<file path="config.mk">
export PLATFORM = ihp-sg13g2
export DESIGN_NAME = ram_16x16
export DESIGN_NICKNAME = d
export VERILOG_FILES = /design/src/rtl/ram_16x16.sv
export SDC_FILE = /design/constraint.sdc
export NUM_CORES = 1
export LEC_CHECK = 0
export BUFFER_PORTS_ARGS = -buffer_cell sg13g2_buf_2
export CAP_MARGIN = 20
export CORE_UTILIZATION = 28
export CTS_BUF_LIST = sg13g2_buf_4 sg13g2_buf_8 sg13g2_buf_16
export CTS_CLUSTER_SIZE = 4
export DETAILED_ROUTE_END_ITERATION = 8
export PLACE_DENSITY = 0.49
export SLEW_MARGIN = 20
export SYNTH_ARGS = -nofsm -noshare
export SYNTH_HDL_FRONTEND = slang
export SYNTH_SLANG_ARGS = --single-unit
</file>
<file path="constraint.sdc">
create_clock -name clk -period 3.7 [get_ports clk]
set_input_delay 0.74 -clock clk [delete_from_list [all_inputs] [get_ports clk]]
set_output_delay 0.74 -clock clk [all_outputs]
set_load 0.01 [all_outputs]
</file>
<file path="src/rtl/ram_16x16.sv">
`default_nettype none
// ============================================================================
// Module   : ram_16x16
// Brief    : 16x16 single-bit video frame memory, row-major (y*16+x),
//            synchronous write with write-through, registered read.
// Revision : 1.0 - initial release
// ============================================================================
module ram_16x16 (
  input  logic       clk,
  input  logic       rst_n,
  input  logic [3:0] x,
  input  logic [3:0] y,
  input  logic       write_enable,
  input  logic       write_data,
  output logic       read_data
);

  localparam int unsigned DEPTH = 256;

  logic [DEPTH-1:0] mem_q;
  logic [DEPTH-1:0] mem_d;
  logic             rd_q;
  logic             rd_d;
  logic [7:0]       addr;

  // Row-major linear index: y selects the row of 16 pixels, x the column.
  assign addr = {y, x};

  always_comb begin
    mem_d = mem_q;
    rd_d  = mem_q[addr];
    if (write_enable) begin
      mem_d[addr] = write_data;
      rd_d        = write_data;
    end
  end

  // Reset takes priority over any write presented in the same cycle.
  always_ff @(posedge clk) begin
    if (!rst_n) begin
      mem_q <= '0;
      rd_q  <= 1'b0;
    end else begin
      mem_q <= mem_d;
      rd_q  <= rd_d;
    end
  end

  assign read_data = rd_q;

endmodule
`default_nettype wire

</file>
==> results.toml, run 1 <==
[outcome]
outcome = "finished, violations left"
violations = "fanout limit"

[cts]
hold_buffers = 0
clkTransAtPathRegs_ns = 0.02
ctsRootBufferMaster = "buf_16"
clockBufferDepth = 3
cts_setup_buffers = 0
clock_latency_ns = 0.32
clkSinkCount = 257
ctsResizeCount = 0
cts_tree = "done"
h-tree-depth = 4
numCtsBuffers = 82

[synth]
synthFlopType = "dfrbpq_1"
synth_top_area_frac = 0.464
synth.avg_cell_area_um2 = 17.1
synth_area_leader_cell = "dfrbpq_1"
synth_seq_cells = 257
synth.area.top_cells = "dfrbpq_1 46%, mux4_1 8.7%, a21oi_1 8.2%"
synth_cell_types = 36
synthCells = 1581
synth_area_um2 = 27100
yosys_warnings = 1
seq_area_frac_synth = 0.464
yosysMostFrequentCell = "dfrbpq_1"
synth_top_cells_by_count = "257 x dfrbpq_1, 244 x a21oi_1, 229 x o21ai_1"

[sta]
skew_ns = 0.00460
finalHoldViolCount = 0
setup_viol = 0
fmax_ghz = 0.404
post-route-period-util = 0.669
max_slew.worst_pin.slew_ns = 0.684
max_slew_margin = 0.727
min_period_ns = 2.47
rsz0062_at_grt = "false"
holdWs_ns = 0.300
drv_slew = 0
fin_tns_setup_ns = 0
drv_fanout = 1

[setup_path]
worstRegToRegCells = 6
crit_arrival_ns = 2.66
critPathMaxStageDelay_ns = 0.60
r2r_end = "read_data$_SDFF_PN0_"
worstPathRequired_ns = 3.88
critPathMaxFanout = 8
timing.critical_path.from_type = "input pin"
crit_chain = "buf_2 > buf_1 > nor2b_1 > buf_1 > nand3_1 > buf_1 > nor2_1 > nand2_1 > a21oi_1"
crit_type = "input pin to flip-flop"
path_common_cell = "buf_1"
end_kind = "flip-flop"
r2r-start = "mem_q[181]$_SDFFE_PN0P_"
slowest_stage = "nand3_1"
regToRegSetupSlack_ns = 2.40

[global_route]
grt_max_degree = 17
grt_pass1_vias = 13398
antenna_found_initial = 0
grt-ovfl-total = 0
grt_pass1_wl_mm = 103
grt_usage = 0.0744

[detailed_routing]
final_antenna_net_count = 0
dr.pass1.iters = 5
via_per_inst = 6.57
drt_iter0_markers = 853
dr_wl_metal4_mm = 2.47
drt_wl_total_mm = 69.1
wl_metal2_mm = 33.3
drcViolationCount = 0
vias = 13096
drt-wirelength-per-cell_um = 34.6
dr_wl_metal3_mm = 33.2

[floorplanning]
dieArea_um2 = 120000
io_pins = 13
fp-row-count = 81
die_width_um = 346
tap_cells = 0
core_um2 = 95100
die_h_um = 346
start_util = 0.285

[placed_design]
numPortBuffers = 12
place_inst = 1894
hpwl_mm = 51.2
place_area_um2 = 28600
gp_congestion = 0.454

[power_and_ir_drop]
p_sw_frac = 0.168
p_leak_nw = 4070
p_per_area_nw_per_um2 = 281
p_int_mw = 7.69
clkPwrFrac = 0.551
p_switching_mw = 1.56
p_seq_frac = 0.408
combinationalPowerShare = 0.041
peakVddDrop_mv = 4.42

[finish]
regArea_um2 = 12600
multi_input_area_um2 = 12000
n_fill_cell = 6055
final_nets = 1990
area_growth_pct = 21.6
drive_gt1_frac = 0.0712
insertedDiodeCount = 0
fin_area_um2 = 33000
layoutNonFillerInstCount = 1993

[min_path]
hp-class = "flip-flop to flip-flop"
whs_endpoint = "mem_q[113]$_SDFFE_PN0P_"
min_path_cells = 2
hold_start = "mem_q[113]$_SDFFE_PN0P_"

[flow_run]
maxCapViolCount = 0
-- layout by cell type, fill, tap and decap left out --
cell      count
dfrbpq_1    257
tiehi       257
buf_1       252
a21oi_1     244
o21ai_1     229
nand2_1     143
nand4_1     137
buf_16       97
nor2_1       96
mux4_1       62
nand3_1      44
mux2_1       33
and2_1       31
buf_2        19
nand2b_1     15
inv_1        14
a22oi_1      11
nor2b_1       8
nor2_2        8
nor3_1        5
nor4_1        4
nand2b_2      3
nor2b_2       3
nor4_2        3
or3_1         3
inv_2         2
nand2_2       2
a221oi_1      2
nor3_2        2
buf_4         2
or2_1         1
inv_4         1
nand3b_1      1
or4_1         1
a21o_1        1
-- layer usage --
layer   GRT usage  vias to the layer above  part of all wire
Metal3      0.130                      365              0.48
Metal4   0.000946                        2             0.036
Metal1          -                     6507                 -
Metal2      0.170                     6222              0.48
Metal5          0                        -          0.000058
-- state kept, by name, summed over array words and instances (netlist names) --
name	cells
read_data	1
mem_q	256
-- layout make-up --
type                    instances  share of cell area
clock inverters                 2            0.000385
clock buffers                  97               0.133
flip-flops and latches        257               0.382
repair buffers                273              0.0616
tie cells                     257              0.0566
multi-input cells            1092               0.363
inverters                      15             0.00270
-- through the flow --
step,setup slack (ns),power [mW],utilization
4_1_cts,1.22,9.27,0.347
5_1_grt,1.10,9.44,0.347
3_3_place_gp,0.934,4.17,0.300
2_1_floorplan,1.93,4.08,-
6_report,1.23,9.25,0.347
3_5_place_dp,0.851,4.17,0.300
-- worst max path at each step --
stage	from	end	slack (ns)	cells past startpoint
6_report	x[2]	mem_q[199]$_SDFFE_PN0P_	1.23	9
5_1_grt	x[2]	mem_q[231]$_SDFFE_PN0P_	1.10	9
4_1_cts	x[2]	mem_q[231]$_SDFFE_PN0P_	1.22	9
3_5_place_dp	x[2]	mem_q[119]$_SDFFE_PN0P_	0.85	9
3_3_place_gp	x[2]	mem_q[199]$_SDFFE_PN0P_	0.93	9
2_1_floorplan	x[0]	read_data$_SDFF_PN0_	1.93	9
-- cells by family (layout without fill, tap and decap cells) --
kind of cell | count (synthesis) | count (layout) | synth area share
flops | 257 | 257 | 0.464
simple gates | 510 | 510 | 0.168
mux | 95 | 95 | 0.109
buf+inv | 231 | 387 | 0.0934
other cells | 1 | 257 | 0.000268
compound gates | 487 | 487 | 0.164
-- power by group through the flow --
stage               Sequential, mW  Combinational (mW)  Clock [mW]
finish                        3.78               0.375        5.10
detailed placement            3.80               0.368           0
CTS                           3.78               0.369        5.12
floorplan                     3.80               0.283           0
global route                  3.78               0.405        5.26
global placement              3.80               0.368           0
-- critical path: cells and delay by family --
| kind | cells | cell delay, ns |
|---|---|---|
| compound gates | 1 | 0.08 |
| buf+inv | 4 | 0.89 |
| simple gates | 4 | 0.92 |
Note: power is estimated with default switching activity, not from simulation.
==> inputs of run 2 (changes only) <==
Settings changed: ABC_AREA set to 1.
Clock period 3.7 ns to 2.5 ns, I/O delays scaled along.
==> run 2 against run 1 <==
The run still ends with fanout limit unresolved. Sequential cell count did not move. Via count rose by 11%. Highest routed layer unchanged. Sequential power rose by 48%. Clock power rose by 48%. Worst setup slack got worse by 0.68 ns. Total power rose by 48%. Largest cell class unchanged. Design area rose by 6.1%. Synthesized cell count rose by 26%. First-iteration DRC count fell by 11%. Clock skew rose by 0.0035 ns.
==> results.toml, run 2 <==
[outcome]
outcome = "finished, violations left"
violations = "fanout limit"

[setup_path]
critPathMaxFanout = 8
path_common_cell = "nor2_1"
crit_arrival_ns = 2.15
regToRegSetupSlack_ns = 1.30
crit_buf_inv = 3
end_kind = "flip-flop"
worstRegToRegCells = 12
crit_chain = "buf_2 > nand2_2 > buf_1 > buf_1 > o21ai_1 > nor2_1 > nor2_1 > nor2_1 > nand2_1 > nand2_1 > nand2_2 > nor2_2 > nor2b_2 > nor2_1 > a21oi_2"
worstPathRequired_ns = 2.70
r2r_end = "read_data$_SDFF_PN0_"
critPathMaxStageDelay_ns = 0.30
timing.critical_path.from_type = "input pin"
cp_top_family = "simple AND/OR/NAND/NOR gates"
r2r-start = "mem_q[130]$_SDFFE_PN0P_"
slowest_stage = "buf_1"
crit_type = "input pin to flip-flop"

[sta]
skew_ns = 0.00813
rsz0062_at_grt = "false"
fin_tns_setup_ns = 0
finalHoldViolCount = 0
drv_slew = 0
max_slew_margin = 0.816
drv_fanout = 1
post-route-period-util = 0.782
max_slew.worst_pin.slew_ns = 0.461
setup_viol = 0
fmax_ghz = 0.511
min_period_ns = 1.96
holdWs_ns = 0.281

[floorplanning]
io_pins = 13
tap_cells = 0
start_util = 0.284
die_h_um = 356
fp-row-count = 84
core_um2 = 102000
dieArea_um2 = 127000
die_width_um = 356

[min_path]
hp-class = "flip-flop to flip-flop"
min_path_cells = 2
hold_start = "mem_q[117]$_SDFFE_PN0P_"
whs_endpoint = "mem_q[117]$_SDFFE_PN0P_"

[synth]
synth_top_cells_by_count = "348 x nand2_1, 257 x dfrbpq_1, 246 x a21oi_1"
synth.avg_cell_area_um2 = 14.5
yosys_warnings = 1
synthFlopType = "dfrbpq_1"
yosysMostFrequentCell = "nand2_1"
synth_cell_types = 26
synth_top_area_frac = 0.435
seq_area_frac_synth = 0.435
synth_seq_cells = 257
synth.area.top_cells = "dfrbpq_1 44%, nand2_1 8.7%, a21oi_1 7.7%"
synthCells = 1991
synth_area_leader_cell = "dfrbpq_1"
synth_area_um2 = 28900

[detailed_routing]
dr.pass1.iters = 5
drt_wl_total_mm = 74.0
drt_iter0_markers = 761
via_per_inst = 5.88
drt-wirelength-per-cell_um = 30.0
vias = 14474
final_antenna_net_count = 0
drcViolationCount = 0

[global_route]
grt_pass1_wl_mm = 110
grt-ovfl-total = 0
grt_usage = 0.0761
antenna_found_initial = 0
grt_max_degree = 17
grt_pass1_vias = 14713

[cts]
cts_setup_buffers = 0
hold_buffers = 0
cts_tree = "done"
ctsRootBufferMaster = "buf_16"
ctsResizeCount = 0
clkSinkCount = 257
clkTransAtPathRegs_ns = 0.02
clockBufferDepth = 3
h-tree-depth = 4
numCtsBuffers = 82
clock_latency_ns = 0.32

[finish]
final_common_cell = "nand2_1"
drive_gt1_frac = 0.167
final_cell_mix = "348 x nand2_1, 257 x dfrbpq_1, 257 x tiehi"
largest-register = "mem_q"
area_growth_pct = 20.9
largest_reg_flops = 256
final_nets = 2460
insertedDiodeCount = 0

[power_and_ir_drop]
p_leak_nw = 4360
p_per_area_nw_per_um2 = 391
peakVddDrop_mv = 13.0

[placed_design]
hpwl_mm = 54.6
gp_congestion = 0.450
numPortBuffers = 12

[flow_run]
maxCapViolCount = 0
run 2: where the power goes:
part / internal (mW) / total (mW) / switching, mW
clock: 5.61 / 7.57 / 1.96
sequential: 5.59 / 5.59 / 0.00353
combinational: 0.104 / 0.499 / 0.395
total: 11.3 / 13.7 / 2.36
run 2: cells by family (layout without fill, tap and decap cells):
logic type             after synthesis  after routing  synth area share
and+or+nand+nor                    970            970             0.300
AOI/OAI and AO/OA                  420            420             0.134
buffers and inverters              343            559             0.130
DFF                                257            257             0.435
other                                1            257          0.000251
run 2: metrics by stage:
step | util | power, mW | instance area [um^2] | setup WS, ns | cells
CTS | 0.343 | 13.7 | 35000 | 0.561 | 2463
global placement | 0.300 | 6.12 | 30600 | 0.182 | 2364
global route | 0.343 | 14.0 | 35000 | 0.413 | 2463
detailed placement | 0.300 | 6.13 | 30600 | 0.183 | 2364
floorplan | - | 6.00 | 30800 | 0.987 | 2247
finish | 0.343 | 13.7 | 35000 | 0.545 | 2463
run 2: final cells by class:
cell class,instances,area (um^2)
multi-input combinational,1390,12600
fill,6707,67000
sequential,257,12600
tie,257,1870
clock buffer,97,4400
inverter,176,1100
clock inverter,2,12.7
timing repair buffer,284,2430
run 2: worst min-delay path: stages, from the launching register on:
cell and delay, ns:
dfrbpq_1 0.17, inv_1 0.03, a21oi_1 0.05
run 2: layer usage:
layer	up-vias	GRT usage	wire length, um	share of wire
Metal5	-	0	20	0.00027
Metal4	4	0.00139	2160	0.029
Metal3	288	0.128	34500	0.47
Metal1	7447	-	-	-
Metal2	6735	0.179	37300	0.50
run 2: worst max path at each step:
| stage | start | to | slack, ns | cells after the start |
|---|---|---|---|---|
| 6_report | x[0] | read_data$_SDFF_PN0_ | 0.54 | 15 |
| 3_3_place_gp | x[0] | read_data$_SDFF_PN0_ | 0.18 | 15 |
| 4_1_cts | x[0] | read_data$_SDFF_PN0_ | 0.56 | 15 |
| 3_5_place_dp | x[0] | read_data$_SDFF_PN0_ | 0.18 | 15 |
| 2_1_floorplan | x[1] | mem_q[220]$_SDFFE_PN0P_ | 0.99 | 10 |
| 5_1_grt | x[0] | read_data$_SDFF_PN0_ | 0.41 | 15 |
==> inputs of run 3 (changes only) <==
Clock period 2.5 ns to 1.8 ns, I/O delays scaled along.
==> run 3 against run 2 <==
The run still ends with fanout limit unresolved. Clock power increased by 39%. Sequential cell count unchanged. Routed wire length increased by 2.1%. Non-clock buffer count increased by 59. Worst setup slack got worse by 0.27 ns. Largest cell class unchanged. Highest routed layer unchanged. Global-route usage increased by 0.25 points.
==> results.toml, run 3 (synthesis gave the netlist of run 2 again) <==
[detailed_routing]
drt-wirelength-per-cell_um = 29.9
drcViolationCount = 0
drt_wl_total_mm = 75.5
vias = 14723
dr.pass1.iters = 4
final_antenna_net_count = 0
via_per_inst = 5.84
drt_iter0_markers = 841

[setup_path]
cp_top_family = "simple AND/OR/NAND/NOR gates"
crit_type = "input pin to flip-flop"
timing.critical_path.from_type = "input pin"
slowest_stage = "buf_1"
end_kind = "flip-flop"
worstPathRequired_ns = 2.01
crit_buf_inv = 3
crit_chain = "buf_2 > nor2_2 > buf_1 > buf_1 > nand2_2 > nand2_1 > nor2_1 > nor2_1 > nor2_1 > nand2_1 > nand2_1 > nand2_2 > nor2_2 > nor2b_2 > nor2_1 > a21oi_2"
crit_arrival_ns = 1.74
path_common_cell = "nor2_1"
critPathMaxStageDelay_ns = 0.18
critPathMaxFanout = 7

[flow_run]
maxCapViolCount = 0

[floorplanning]
start_util = 0.284
die_width_um = 356
die_h_um = 356
fp-row-count = 84
dieArea_um2 = 127000
tap_cells = 0
io_pins = 13
core_um2 = 102000

[finish]
final_cell_mix = "348 x nand2_1, 257 x dfrbpq_1, 257 x tiehi"
drive_gt1_frac = 0.195
final_nets = 2519
area_growth_pct = 25.7
largest-register = "mem_q"
final_common_cell = "nand2_1"
insertedDiodeCount = 0
finish.utilization = 0.357
largest_reg_flops = 256
n_fill_cell = 6636
layoutNonFillerInstCount = 2522

[power_and_ir_drop]
combinationalPowerShare = 0.042
p_int_mw = 15.8
p_sw_frac = 0.173
peakVddDrop_mv = 14.8
p_per_area_nw_per_um2 = 525
p_switching_mw = 3.30
clkPwrFrac = 0.551
p_seq_frac = 0.407
p_leak_nw = 4320

[cts]
clkTransAtPathRegs_ns = 0.02
ctsRootBufferMaster = "buf_16"
cts_tree = "done"
ctsResizeCount = 0
cts_setup_buffers = 0
clock_latency_ns = 0.34
numCtsBuffers = 82
clkSinkCount = 257
hold_buffers = 0
clockBufferDepth = 3
h-tree-depth = 4

[sta]
finalHoldViolCount = 0
skew_ns = 0.0236
max_slew_margin = 0.886
post-route-period-util = 0.850
setup_viol = 0
drv_fanout = 1
min_period_ns = 1.53
rsz0062_at_grt = "false"
fmax_ghz = 0.654
drv_slew = 0
max_slew.worst_pin.slew_ns = 0.286
fin_tns_setup_ns = 0

[placed_design]
place_inst = 2423
hpwl_mm = 56.2
numPortBuffers = 12
gp_congestion = 0.443

[min_path]
hp-class = "flip-flop to flip-flop"

[outcome]
outcome = "finished, violations left"
violations = "fanout limit"

[global_route]
grt_pass1_wl_mm = 112
grt-ovfl-total = 0
grt_usage = 0.0786
antenna_found_initial = 0
grt_pass1_vias = 15034
grt_max_degree = 17
-- run 3: changes by cell type in the layout (fill, tap and decap cells not counted) --
cell / delta
buf_2: +19
buf_8: +40
buf_16: +4
buf_4: +17
buf_1: -21
-- run 3: worst paths after layout --
| path | slack [ns] | startpoint | depth (start not counted) | to |
|---|---|---|---|---|
| min | 0.28 | mem_q[233]$_SDFFE_PN0P_ | 2 | mem_q[233]$_SDFFE_PN0P_ |
| min reg2reg | 0.28 | mem_q[233]$_SDFFE_PN0P_ | 2 | mem_q[233]$_SDFFE_PN0P_ |
| max reg2reg | 0.65 | mem_q[131]$_SDFFE_PN0P_ | 12 | read_data$_SDFF_PN0_ |
| max | 0.27 | x[0] | 16 | read_data$_SDFF_PN0_ |
-- run 3: cell type report --
| cell class | instances | area [um^2] | share of cell area |
|---|---|---|---|
| inverter | 176 | 1100 | 0.0304 |
| multi-input combinational | 1390 | 12600 | 0.345 |
| tie | 257 | 1870 | 0.0513 |
| clock buffer | 97 | 4400 | 0.121 |
| sequential | 257 | 12600 | 0.346 |
| timing repair buffer | 343 | 3820 | 0.105 |
| clock inverter | 2 | 12.7 | 0.000349 |
-- run 3: worst reg2reg max path, stage by stage (launching register included) --
cell,delay (ns)
dfrbpq_1,0.16
inv_1,0.04
o21ai_1,0.07
nor2_1,0.08
nor2_1,0.06
nor2_1,0.07
nand2_1,0.12
nand2_2,0.05
nand2_2,0.08
nor2_2,0.05
nor2_1,0.04
nor2_1,0.12
a21oi_2,0.08
-- run 3: power by group through the flow --
| stage | clock network, mW | logic (mW) | registers [mW] |
|---|---|---|---|
| final | 10.5 | 0.794 | 7.77 |
| after global routing | 10.9 | 0.875 | 7.77 |
| after CTS | 10.6 | 0.787 | 7.77 |
| after detailed placement | 0 | 0.784 | 7.82 |
| after global placement | 0 | 0.781 | 7.82 |
| after floorplan | 0 | 0.516 | 7.82 |
-- run 3: routing by layer --
metal,GRT usage,wire [um]
Metal5,0,9
Metal4,0.00276,2920
Metal3,0.131,34700
Metal2,0.185,37900
-- run 3: metrics by stage --
step | hold slack, ns | instance area, um^2 | power (mW) | setup slack [ns]
2_1_floorplan | 0.265 | 30800 | 8.34 | 0.427
3_3_place_gp | 0.276 | 31900 | 8.61 | -0.100
3_5_place_dp | 0.278 | 31900 | 8.61 | -0.0779
4_1_cts | 0.284 | 36400 | 19.1 | 0.286
5_1_grt | 0.297 | 36400 | 19.5 | 0.194
6_report | 0.283 | 36400 | 19.1 | 0.270
